$ cat config.mk
export PLATFORM = ihp-sg13g2
export DESIGN_NAME = regfile_port_arbiter
export DESIGN_NICKNAME = d
export VERILOG_FILES = /design/src/rtl/regfile_port_arbiter.sv
export SDC_FILE = /design/constraint.sdc
export NUM_CORES = 1
export LEC_CHECK = 0
export BUFFER_PORTS_ARGS = -buffer_cell sg13g2_buf_4
export CAP_MARGIN = 20
export CORE_MARGIN = 17
export CORE_UTILIZATION = 26
export DETAILED_ROUTE_END_ITERATION = 6
export GPL_TIMING_DRIVEN = 0
export PLACE_DENSITY_LB_ADDON = 0.3
export SETUP_SLACK_MARGIN = 0.1
export SYNTH_ARGS = -nofsm -noshare
export SYNTH_HDL_FRONTEND = slang
export SYNTH_SLANG_ARGS = --single-unit
export TNS_END_PERCENT = 20
$ cat constraint.sdc
create_clock -name clock -period 2.7 [get_ports clock]
set_clock_uncertainty 0.15 [all_clocks]
set_input_delay 0.135 -clock clock [delete_from_list [all_inputs] [get_ports clock]]
set_output_delay 0.135 -clock clock [all_outputs]
set_load 0.02 [all_outputs]
$ cat src/rtl/regfile_port_arbiter.sv
// regfile_port_arbiter
//   Shares a single-port register file between writeback (WB), two-operand
//   fetch (OP) and debug (DBG). At most one regfile access per cycle.
//   Grant priority: WB, then DBG once it has waited DBG_MAX_WAIT cycles,
//   then OP, then DBG. Each OP fetch is issued as two reads (A then B);
//   WB writes to the latched A register are forwarded into op_data_a until
//   the B read is issued.
// Ports
//   clock, reset_n                  rising-edge clock, async active-low reset
//   wb_req/wb_addr/wb_data          writeback write, never stalled
//   op_req/op_addr_a/op_addr_b      operand fetch request (level)
//   op_valid/op_data_a/op_data_b    one-cycle result pulse and held operands
//   dbg_req/dbg_we/dbg_addr/dbg_wdata  debug access request (level)
//   dbg_ack/dbg_rdata               ack pulse the cycle after grant, read data
//   rf_addr/rf_we/rf_din            regfile access (combinational from grant)
//   rf_dout                         regfile read data, valid cycle after read
module regfile_port_arbiter #(
  parameter int DATA_W       = 8,
  parameter int ADDR_W       = 3,
  parameter int DBG_MAX_WAIT = 4
) (
  input  logic              clock,
  input  logic              reset_n,
  input  logic              wb_req,
  input  logic [ADDR_W-1:0] wb_addr,
  input  logic [DATA_W-1:0] wb_data,
  input  logic              op_req,
  input  logic [ADDR_W-1:0] op_addr_a,
  input  logic [ADDR_W-1:0] op_addr_b,
  output logic              op_valid,
  output logic [DATA_W-1:0] op_data_a,
  output logic [DATA_W-1:0] op_data_b,
  input  logic              dbg_req,
  input  logic              dbg_we,
  input  logic [ADDR_W-1:0] dbg_addr,
  input  logic [DATA_W-1:0] dbg_wdata,
  output logic              dbg_ack,
  output logic [DATA_W-1:0] dbg_rdata,
  output logic [ADDR_W-1:0] rf_addr,
  output logic              rf_we,
  output logic [DATA_W-1:0] rf_din,
  input  logic [DATA_W-1:0] rf_dout
);

  localparam logic [1:0] IDLE  = 2'd0;
  localparam logic [1:0] ISS_B = 2'd1;
  localparam logic [1:0] CAP_B = 2'd2;

  localparam int WAIT_W = (DBG_MAX_WAIT > 0) ? $clog2(DBG_MAX_WAIT + 1) : 1;
  localparam logic [WAIT_W-1:0] WAIT_MAX = WAIT_W'(DBG_MAX_WAIT);

  logic [1:0]        state;
  logic              a_first;     // first ISS_B cycle: rf_dout holds operand A
  logic [ADDR_W-1:0] addr_a_q;
  logic [ADDR_W-1:0] addr_b_q;
  logic              dbg_rd_q;    // granted debug access was a read
  logic [DATA_W-1:0] dbg_rdata_q;
  logic [WAIT_W-1:0] dbg_wait;

  logic dbg_elig;
  logic dbg_urgent;
  logic op_want;
  logic gnt_wb;
  logic gnt_dbg;
  logic gnt_op;

  // DBG may not be granted in its own ack cycle.
  assign dbg_elig   = dbg_req && !dbg_ack;
  assign dbg_urgent = dbg_elig && (dbg_wait == WAIT_MAX);
  assign op_want    = ((state == IDLE) && op_req) || (state == ISS_B);

  assign gnt_wb  = wb_req;
  assign gnt_dbg = !wb_req && dbg_elig && (dbg_urgent || !op_want);
  assign gnt_op  = !wb_req && op_want && !dbg_urgent;

  always_comb begin
    rf_we   = 1'b0;
    rf_addr = '0;
    rf_din  = '0;
    if (reset_n) begin
      if (gnt_wb) begin
        rf_we   = 1'b1;
        rf_addr = wb_addr;
        rf_din  = wb_data;
      end else if (gnt_dbg) begin
        rf_we   = dbg_we;
        rf_addr = dbg_addr;
        rf_din  = dbg_wdata;
      end else if (gnt_op) begin
        rf_addr = (state == IDLE) ? op_addr_a : addr_b_q;
      end
    end
  end

  // Read data arrives in the ack cycle itself, so it is passed straight
  // through then and held from the register afterwards.
  assign dbg_rdata = (dbg_ack && dbg_rd_q) ? rf_dout : dbg_rdata_q;

  always_ff @(posedge clock or negedge reset_n) begin
    if (!reset_n) begin
      state       <= IDLE;
      a_first     <= 1'b0;
      addr_a_q    <= '0;
      addr_b_q    <= '0;
      op_valid    <= 1'b0;
      op_data_a   <= '0;
      op_data_b   <= '0;
      dbg_ack     <= 1'b0;
      dbg_rd_q    <= 1'b0;
      dbg_rdata_q <= '0;
      dbg_wait    <= '0;
    end else begin
      op_valid <= 1'b0;
      dbg_ack  <= gnt_dbg;

      if (gnt_dbg) begin
        dbg_rd_q <= !dbg_we;
      end
      if (dbg_ack && dbg_rd_q) begin
        dbg_rdata_q <= rf_dout;
      end

      if (gnt_dbg) begin
        dbg_wait <= '0;
      end else if (dbg_elig && (dbg_wait != WAIT_MAX)) begin
        dbg_wait <= dbg_wait + WAIT_W'(1);
      end

      case (state)
        IDLE: begin
          if (gnt_op) begin
            addr_a_q <= op_addr_a;
            addr_b_q <= op_addr_b;
            a_first  <= 1'b1;
            state    <= ISS_B;
          end
        end
        ISS_B: begin
          a_first <= 1'b0;
          // A WB to addr_a always holds the port, so B cannot issue in
          // the same cycle; forwarded data overrides the captured read.
          if (wb_req && (wb_addr == addr_a_q)) begin
            op_data_a <= wb_data;
          end else if (a_first) begin
            op_data_a <= rf_dout;
          end
          if (gnt_op) begin
            state <= CAP_B;
          end
        end
        CAP_B: begin
          op_data_b <= rf_dout;
          op_valid  <= 1'b1;
          state     <= IDLE;
        end
        default: state <= IDLE;
      endcase
    end
  end

endmodule
==> results of run 1 <==
## cell type report
class	count	area (um^2)	share of cell area [%]
clock inverter	1	5.44	0.104
timing repair buffer	107	1490	28.3
inverter	36	198	3.76
sequential	39	1910	36.3
multi-input combinational	118	1440	27.4
clock buffer	9	131	2.48
buffer	7	85.3	1.62
## what timing repair did
item                                    in CTS  in global routing
endpoints found under the setup margin       0                  0
setup buffers                                0                  0
endpoints found under the hold margin       24                  0
hold buffers                                16                  0
## per-stage QoR
stage,hold WS [ns],instance area (um^2),power [mW]
6_report,0.0129,5260,2.26
5_1_grt,0.00670,5260,2.39
4_1_cts,0.00887,5260,2.29
3_5_place_dp,0.141,4860,2.01
3_3_place_gp,0.132,4770,1.99
2_1_floorplan,0.0820,3630,1.63
## layout by cell type, fill, tap and decap left out, drive strengths merged, types with 8 or more instances in the layout
| cell type | n |
|---|---|
| buf | 107 |
| o21ai | 9 |
| dfrbpq | 39 |
| dlygate4sd3 | 16 |
| inv | 37 |
| nand2 | 14 |
| a22oi | 8 |
| nor2 | 16 |
| mux2 | 34 |
## sequential cells by signal, summed over array words and instances, names as in the netlist
signal       count
dbg_ack          1
dbg_rdata_q      8
op_valid         1
state            2
op_data_a        8
addr_a_q         3
dbg_rd_q         1
op_data_b        8
addr_b_q         3
a_first          1
dbg_wait         3
## metal layers
metal | wire, um | track usage [%]
Metal2 | 4300 | 12.2
Metal3 | 4420 | 9.40
Metal4 | 66 | 0
Metal5 | 0 | 0
## report_power, final
group / total [mW] / switching [mW] / internal [mW]
clock: 0.255 / 0.132 / 0.123
combinational: 0.792 / 0.358 / 0.434
sequential: 1.21 / 0.0855 / 1.13
total: 2.26 / 0.575 / 1.69
## path summary, 6_finish.rpt
check / to / slack [ns] / start
max: rf_addr[1] / 0.74 / reset_n
min: op_data_a[2] / 0.01 / wb_data[2]
max reg2reg: op_data_a[6] / 1.31 / addr_a_q[1]
min reg2reg: op_data_a[7] / 0.15 / op_data_a[7]
max in group asynchronous: addr_b_q[2] / 1.78 / reset_n
min in group asynchronous: state[0] / 0.06 / reset_n
## logic make-up (layout without fill, tap and decap cells)
group / Yosys count / in the layout
simple gates: 56 / 56
xor+xnor: 5 / 5
buf+inv: 43 / 160
flops: 39 / 39
compound gates: 23 / 23
mux: 34 / 34
## worst reg2reg max path, stage delays in order (launching register included)
cell,delay [ns]
dfrbpq_1,0.20
xnor2_1,0.10
nand4_1,0.13
buf_4,0.11
buf_1,0.18
a21o_1,0.16
buf_2,0.13
a22oi_1,0.10
==> results.json, run 1 <==
{
  "status": "finished, final reports clean",
  "muxShareOfSynthArea_pct": 17.0,
  "fill_cells": 845,
  "dieWidth_um": 152,
  "dieArea_um2": 23200,
  "synth_fp_nets": 242,
  "rows": 30,
  "crit_type": "in2out",
  "arrival_ns": 1.67,
  "tightest_slew_ns": 0.425,
  "synth_warnings": 1,
  "gp_congestion": 0.542,
  "synthTopCellsByArea": "dfrbpq_1 53%, mux2_1 17%, inv_1 5.2%",
  "dp.cells": 291,
  "cellPowerDensity_nw_per_um2": 430,
  "drv_fanout": 0,
  "peakVddDrop_uv": 4140,
  "path_cells": "buf_4 -> buf_1 -> buf_1 -> buf_1 -> inv_1 -> nor2_1 -> buf_1 -> buf_1 -> nand2_1 -> nand3_1 -> buf_4",
  "worst-path-buf-inv": 8,
  "slew_violations": 0,
  "drive_above_1_share_pct": 31.2,
  "n_tap_cell": 0,
  "drtAntennaViolNets": 0,
  "crit_path_end_kind": "output pin",
  "start_kind": "primary input",
  "max_freq_mhz": 511,
  "synthesis.area_um2": 3630,
  "path_common_cell": "buf_1",
  "clk_latency_ns": 0.23,
  "clock_path_buffers": 2,
  "dp.final_hpwl_um": 7090,
  "finalNetCount": 360,
  "slowest_delay_ns": 0.26,
  "avgViaCountPerCell": 5.30,
  "antenna_found_initial": 0,
  "synth.most_common_cell": "dfrbpq_1",
  "dr.pass1.iters": 4,
  "core_area_um2": 13300,
  "drc_errors": 0,
  "synth-compound-area-share_pct": 6.38,
  "cts_root_buffer": "buf_4",
  "totalWireLength_um": 8780,
  "clk_pin_slew_ns": 0.04,
  "vias": 1681,
  "drt_iter0_drc": 49,
  "pre_cts_ws_ns": 0.690,
  "cts_tree": "built",
  "ys.flop_type": "dfrbpq_1",
  "fin_util_pct": 39.4,
  "clock_sinks": 39,
  "final_cell_count_no_fill": 317,
  "period_needed_ns": 1.96,
  "start_util_pct": 27.3,
  "cts_resized": 0,
  "io-pin-count": 80,
  "die_h_um": 152,
  "portBuffers": 78,
  "syn_inst": 200,
  "grt_max_degree": 9,
  "synth_top_area_cell": "dfrbpq_1",
  "synth_top_area_share_pct": 52.6,
  "crit_family": "buffers and inverters",
  "fin_ws_ns": 0.743,
  "htree_levels": 3,
  "setup_viol": 0,
  "yosys.area_share.simple_pct": 14.3,
  "finalHoldViolations": 0,
  "max_cap_violations": 0,
  "slew_headroom_pct": 83.1,
  "grt.total_usage_pct": 5.31,
  "cts_buffers": 9,
  "syn_avg_cell_area_um2": 18.2,
  "hold_path.class": "in2reg",
  "cpMaxStageDelayCell": "buf_1",
  "grt-ovfl-total": 0,
  "synth_seq_cells": 39,
  "diodes": 0,
  "synth_common_cells": "39 x dfrbpq_1, 35 x inv_1, 34 x mux2_1, 16 x nor2_1, 14 x nand2_1",
  "whs_path_depth": 4,
  "detail_route.wl_per_cell_um": 27.7,
  "ys_types": 28,
  "cp_data_required_time_ns": 2.41,
  "path_depth": 11,
  "grt_pass1_wl_um": 13500,
  "synth_comb_area_leader": "multiplexers",
  "synth-seq-area-share_pct": 52.6,
  "period_share_pct": 72.5,
  "finalSetupTns_ns": 0,
  "reg2reg_depth": 7,
  "synth_xor_area_share_pct": 2.00,
  "rsz0062_at_grt": "no",
  "worstPathMaxFanout": 8,
  "p_leak_nw": 541,
  "first_global_vias": 1967,
  "syn_to_final_growth_pct": 44.7
}
(Power assumes the default switching activity.)
==> inputs of run 2 (changes only) <==
==> constraint.sdc (replaced) <==
create_clock -name clock -period 1.9 [get_ports clock]
set_clock_uncertainty 0.15 [all_clocks]
set_input_delay 0.095 -clock clock [delete_from_list [all_inputs] [get_ports clock]]
set_output_delay 0.095 -clock clock [all_outputs]
set_load 0.02 [all_outputs]
==> run 2 against run 1 <==
Hold slack gained 0.0065 ns. Core utilization grew 1.3 points. Combinational power grew 45%. Non-clock buffer count grew 11. Register-to-register slack lost 0.80 ns. Global-route usage grew 0.085 points. Sequential share of layout area shrank 1.1 points. Clock power grew 42%. Sequential power grew 43%. First-iteration DRC count shrank 16%. Critical path type unchanged. Largest power group unchanged.
==> results.json, run 2 (same netlist as run 1, synthesis figures left out) <==
{
  "status": "finished, final reports clean",
  "finalNetCount": 371,
  "grt.total_usage_pct": 5.40,
  "rsz0062_at_grt": "no",
  "grt_pass1_wl_um": 13800,
  "gp_congestion": 0.542,
  "vias": 1723,
  "start_util_pct": 27.3,
  "max_cap_violations": 0,
  "io-pin-count": 80,
  "placed_cell_area_um2": 4860,
  "reg_top3": "dbg_rdata_q (8), op_data_a (8), op_data_b (8)",
  "antenna_found_initial": 0,
  "slew_violations": 0,
  "dp.cells": 291,
  "wl_metal2_um": 4510,
  "core_area_um2": 13300,
  "path_common_cell": "buf_2",
  "tightest_slew_ns": 0.337,
  "hold_path.class": "in2async",
  "clk_pin_slew_ns": 0.04,
  "fin_util_pct": 40.7,
  "drv_fanout": 0,
  "cts_tree": "built",
  "arrival_ns": 1.38,
  "htree_levels": 3,
  "totalWireLength_um": 8980,
  "dp.final_hpwl_um": 7090,
  "clock_sinks": 39,
  "avgViaCountPerCell": 5.25,
  "final_cell_count_no_fill": 328,
  "path_cells": "buf_4 -> buf_1 -> buf_2 -> buf_2 -> inv_1 -> nor2_1 -> buf_1 -> buf_2 -> nand2_1 -> o21ai_1 -> buf_4",
  "multi_input_area_um2": 1440,
  "pre_cts_ws_ns": -0.0300,
  "crit_path_end_kind": "output pin",
  "peakVddDrop_uv": 5880,
  "crit_type": "in2out",
  "most-common-layout-cells": "89 x buf_4, 39 x dfrbpq_1, 36 x inv_1",
  "setup_viol": 0,
  "dieArea_um2": 23200,
  "final_common_cell": "buf_4",
  "drtAntennaViolNets": 0,
  "finalHoldViolations": 0,
  "final_area_um2": 5430,
  "diodes": 0,
  "max_freq_mhz": 615,
  "finalPower_mw": 3.24,
  "drt_iter0_drc": 41,
  "drc_errors": 0,
  "clock_path_buffers": 2,
  "cpMaxStageDelayCell": "buf_2",
  "start_kind": "primary input",
  "first_global_vias": 2007,
  "cts_root_buffer": "buf_4",
  "wl_metal4_um": 47,
  "slew_headroom_pct": 86.5,
  "worst-path-buf-inv": 8,
  "n_tap_cell": 0,
  "grt-ovfl-total": 0,
  "fill_cells": 842,
  "dieWidth_um": 152,
  "grt_max_degree": 9,
  "period_needed_ns": 1.63,
  "rows": 30,
  "period_share_pct": 85.6,
  "worstPathMaxFanout": 8,
  "cellPowerDensity_nw_per_um2": 597,
  "detail_route.wl_per_cell_um": 27.4,
  "seq_area_um2": 1910,
  "crit_family": "buffers and inverters",
  "dr.pass1.iters": 4,
  "fin_ws_ns": 0.273,
  "clk_latency_ns": 0.23,
  "slowest_delay_ns": 0.18,
  "drive_above_1_share_pct": 31.4,
  "syn_to_final_growth_pct": 49.3,
  "cts_buffers": 9,
  "wl_metal3_um": 4420,
  "p_leak_nw": 532,
  "die_h_um": 152,
  "cp_data_required_time_ns": 1.65,
  "portBuffers": 78
}
[run 2: power by group]
group	internal, mW	total, mW	switching [mW]
clock	0.175	0.363	0.187
combinational	0.634	1.15	0.515
sequential	1.60	1.73	0.121
total	2.41	3.24	0.824
[run 2: per-stage QoR]
step / setup TNS (ns) / hold WS [ns]
after floorplan: 0 / 0.0420
after global placement: 0 / 0.132
after detailed placement: -0.139 / 0.141
after CTS: 0 / 0.0288
after global routing: 0 / 0.0324
final: 0 / 0.0193
[run 2: cell type report]
cell class                      instances  area share (%)
Timing Repair Buffer                  118            30.5
Inverter                               36            3.64
Clock inverter                          1           0.100
Sequential cell                        39            35.2
Buffer                                  7            1.57
Multi-Input combinational cell        118            26.5
Clock buffer                            9            2.41
[run 2: worst reg2reg max path, stage by stage, from the launching register on]
cell	delay [ns]
dfrbpq_1	0.20
xnor2_1	0.10
nand4_1	0.13
buf_4	0.11
buf_1	0.18
a21o_1	0.16
buf_2	0.13
a22oi_1	0.10
[run 2: worst paths after layout]
kind / start / endpoint / slack [ns] / cells past startpoint
max: reset_n / rf_din[4] / 0.27 / 11
min: reset_n / state[0] / 0.02 / 2
max reg2reg: addr_a_q[1] / op_data_a[3] / 0.51 / 7
min reg2reg: op_data_a[7] / op_data_a[7] / 0.15 / 2
max in group asynchronous: reset_n / op_data_a[0] / 1.06 / 4
min in group clock: wb_req / state[1] / 0.06 / 3
[run 2: repair_timing]
item / CTS / global route
cloned: 0 / 0
resized for setup: 2 / 1
endpoints found under the setup margin: 8 / 10
hold endpoints to repair: 33 / 0
setup buffers: 0 / 2
hold buffers: 25 / 0
pin swaps: 0 / 1
[run 2: routing by layer]
| layer | share of wire (%) | up-vias | track usage [%] |
|---|---|---|---|
| Metal5 | 0 | - | 0 |
| Metal4 | 0.52 | 0 | 0 |
| Metal3 | 49 | 7 | 9.43 |
| Metal2 | 50 | 759 | 12.5 |
| Metal1 | - | 957 | - |
==> inputs of run 3 (changes only) <==
--- a/config.mk
+++ b/config.mk
@@ -11,7 +11,7 @@
 export CORE_UTILIZATION = 26
 export DETAILED_ROUTE_END_ITERATION = 6
 export GPL_TIMING_DRIVEN = 0
-export PLACE_DENSITY_LB_ADDON = 0.3
+export PLACE_DENSITY = 0.48
 export SETUP_SLACK_MARGIN = 0.1
 export SYNTH_ARGS = -nofsm -noshare
 export SYNTH_HDL_FRONTEND = slang
==> run 3 against run 2 <==
Setup slack improved by 0.054 ns. Register-to-register slack barely moved. Hold slack got worse by 0.0063 ns. Maximum frequency rose by 3.4%. Die area did not move. Critical endpoint unchanged. Non-clock buffer count fell by 2. Via count rose by 0.93%. Largest cell class unchanged.
==> results.json, run 3 (same netlist as run 1, synthesis figures left out) <==
{
  "htree_levels": 3,
  "most-common-layout-cells": "89 x buf_4, 39 x dfrbpq_1, 36 x inv_1",
  "status": "finished, final reports clean",
  "placed_cell_area_um2": 4850,
  "drv_fanout": 0,
  "start_kind": "primary input",
  "fin_util_pct": 40.5,
  "drt_iter0_drc": 51,
  "clock_sinks": 39,
  "whs_path_depth": 3,
  "n_tap_cell": 0,
  "avgViaCountPerCell": 5.33,
  "period_share_pct": 82.8,
  "clock_path_buffers": 2,
  "max_cap_violations": 0,
  "diodes": 0,
  "grt_max_degree": 9,
  "antenna_found_initial": 0,
  "dieArea_um2": 23200,
  "cts_tree": "built",
  "finalPower_mw": 3.24,
  "die_h_um": 152,
  "max_freq_mhz": 636,
  "clk_pin_slew_ns": 0.04,
  "arrival_ns": 1.33,
  "grt.total_usage_pct": 5.38,
  "syn_to_final_growth_pct": 48.6,
  "finalSetupTns_ns": 0,
  "whs_ns": 0.0131,
  "first_global_vias": 1979,
  "start_util_pct": 27.3,
  "cp_data_required_time_ns": 1.65,
  "rows": 30,
  "grt-ovfl-total": 0,
  "slew_headroom_pct": 86.7,
  "slew_violations": 0,
  "dr.pass1.iters": 4,
  "reg2reg_depth": 7,
  "hold_path.class": "in2reg",
  "drc_errors": 0,
  "rsz0062_at_grt": "no",
  "wl_metal4_um": 21,
  "period_needed_ns": 1.57,
  "finalHoldViolations": 0,
  "drive_above_1_share_pct": 31.0,
  "reg_top3": "dbg_rdata_q (8), op_data_a (8), op_data_b (8)",
  "cts_root_buffer": "buf_4",
  "crit_type": "in2out",
  "p_leak_nw": 536,
  "wl_metal3_um": 4540,
  "dieWidth_um": 152,
  "gp_congestion": 0.539,
  "tightest_slew_ns": 0.333,
  "core_area_um2": 13300,
  "dp.final_hpwl_um": 7100,
  "finalNetCount": 369,
  "final_common_cell": "buf_4",
  "wl_metal2_um": 4500,
  "crit_path_end_kind": "output pin",
  "detail_route.wl_per_cell_um": 27.8,
  "cts_buffers": 9,
  "top_layer_used": "Metal4",
  "final_area_um2": 5400,
  "drtAntennaViolNets": 0,
  "clk_latency_ns": 0.23,
  "grt_pass1_wl_um": 13600,
  "cellPowerDensity_nw_per_um2": 599,
  "totalWireLength_um": 9060,
  "vias": 1739,
  "peakVddDrop_uv": 12600,
  "io-pin-count": 80,
  "portBuffers": 78,
  "setup_viol": 0,
  "worstPathMaxFanout": 8,
  "fill_cells": 834
}
## run 3: changes by cell type in the layout (fill, tap and decap cells not counted)
cell           delta
buf_2             -2
dlygate4sd3_1     -1
buf_1             +1
## run 3: worst max-delay path, stage by stage
cell     delay, ns
buf_4         0.06
buf_1         0.18
buf_2         0.21
inv_1         0.08
nor2_1        0.10
buf_1         0.13
buf_1         0.19
nand2_1       0.09
o21ai_1       0.05
buf_4         0.13
## run 3: through the flow
| step | instances | setup slack [ns] |
|---|---|---|
| global placement | 278 | 0.515 |
| CTS | 324 | 0.193 |
| floorplan | 200 | 0.755 |
| global route | 326 | 0.147 |
| finish | 326 | 0.327 |
| detailed placement | 290 | 0.198 |
## run 3: worst paths after layout
| path | startpoint | endpoint | slack [ns] |
|---|---|---|---|
| worst max-delay path | reset_n | rf_din[4] | 0.33 |
| worst min-delay path | dbg_req | dbg_ack | 0.01 |
| worst max register to register | addr_a_q[2] | op_data_a[1] | 0.50 |
| worst min register to register | op_data_a[6] | op_data_a[6] | 0.15 |
| max in group asynchronous | reset_n | dbg_rdata_q[7] | 0.61 |
| min in group asynchronous | reset_n | state[1] | 0.11 |
## run 3: layer usage
| layer | track usage [%] | vias to the layer above |
|---|---|---|
| Metal5 | 0 | - |
| Metal4 | 0 | 0 |
| Metal3 | 9.71 | 4 |
| Metal2 | 12.0 | 780 |
| Metal1 | - | 955 |
## run 3: repair_timing
| item | CTS | global route |
|---|---|---|
| endpoints found under the hold margin | 33 | 0 |
| setup buffers | 0 | 2 |
| endpoints found under the setup margin | 0 | 10 |
| resized for setup | 0 | 1 |
| hold buffers | 24 | 0 |
## run 3: power by group
part           total, mW  switching (mW)  internal (mW)
Combinational       1.14           0.512          0.632
Sequential          1.72           0.119           1.60
Clock              0.368           0.192          0.175
Total               3.24           0.824           2.41
## run 3: area by class of cell
| type | count | area [um^2] | area share (%) |
|---|---|---|---|
| clock buffers | 9 | 131 | 2.42 |
| plain buffers | 7 | 85.3 | 1.58 |
| multi-input cells | 118 | 1440 | 26.7 |
| repair buffers | 116 | 1630 | 30.2 |
| flip-flops and latches | 39 | 1910 | 35.4 |
| clock inverters | 1 | 5.44 | 0.101 |
| inverters | 36 | 198 | 3.66 |
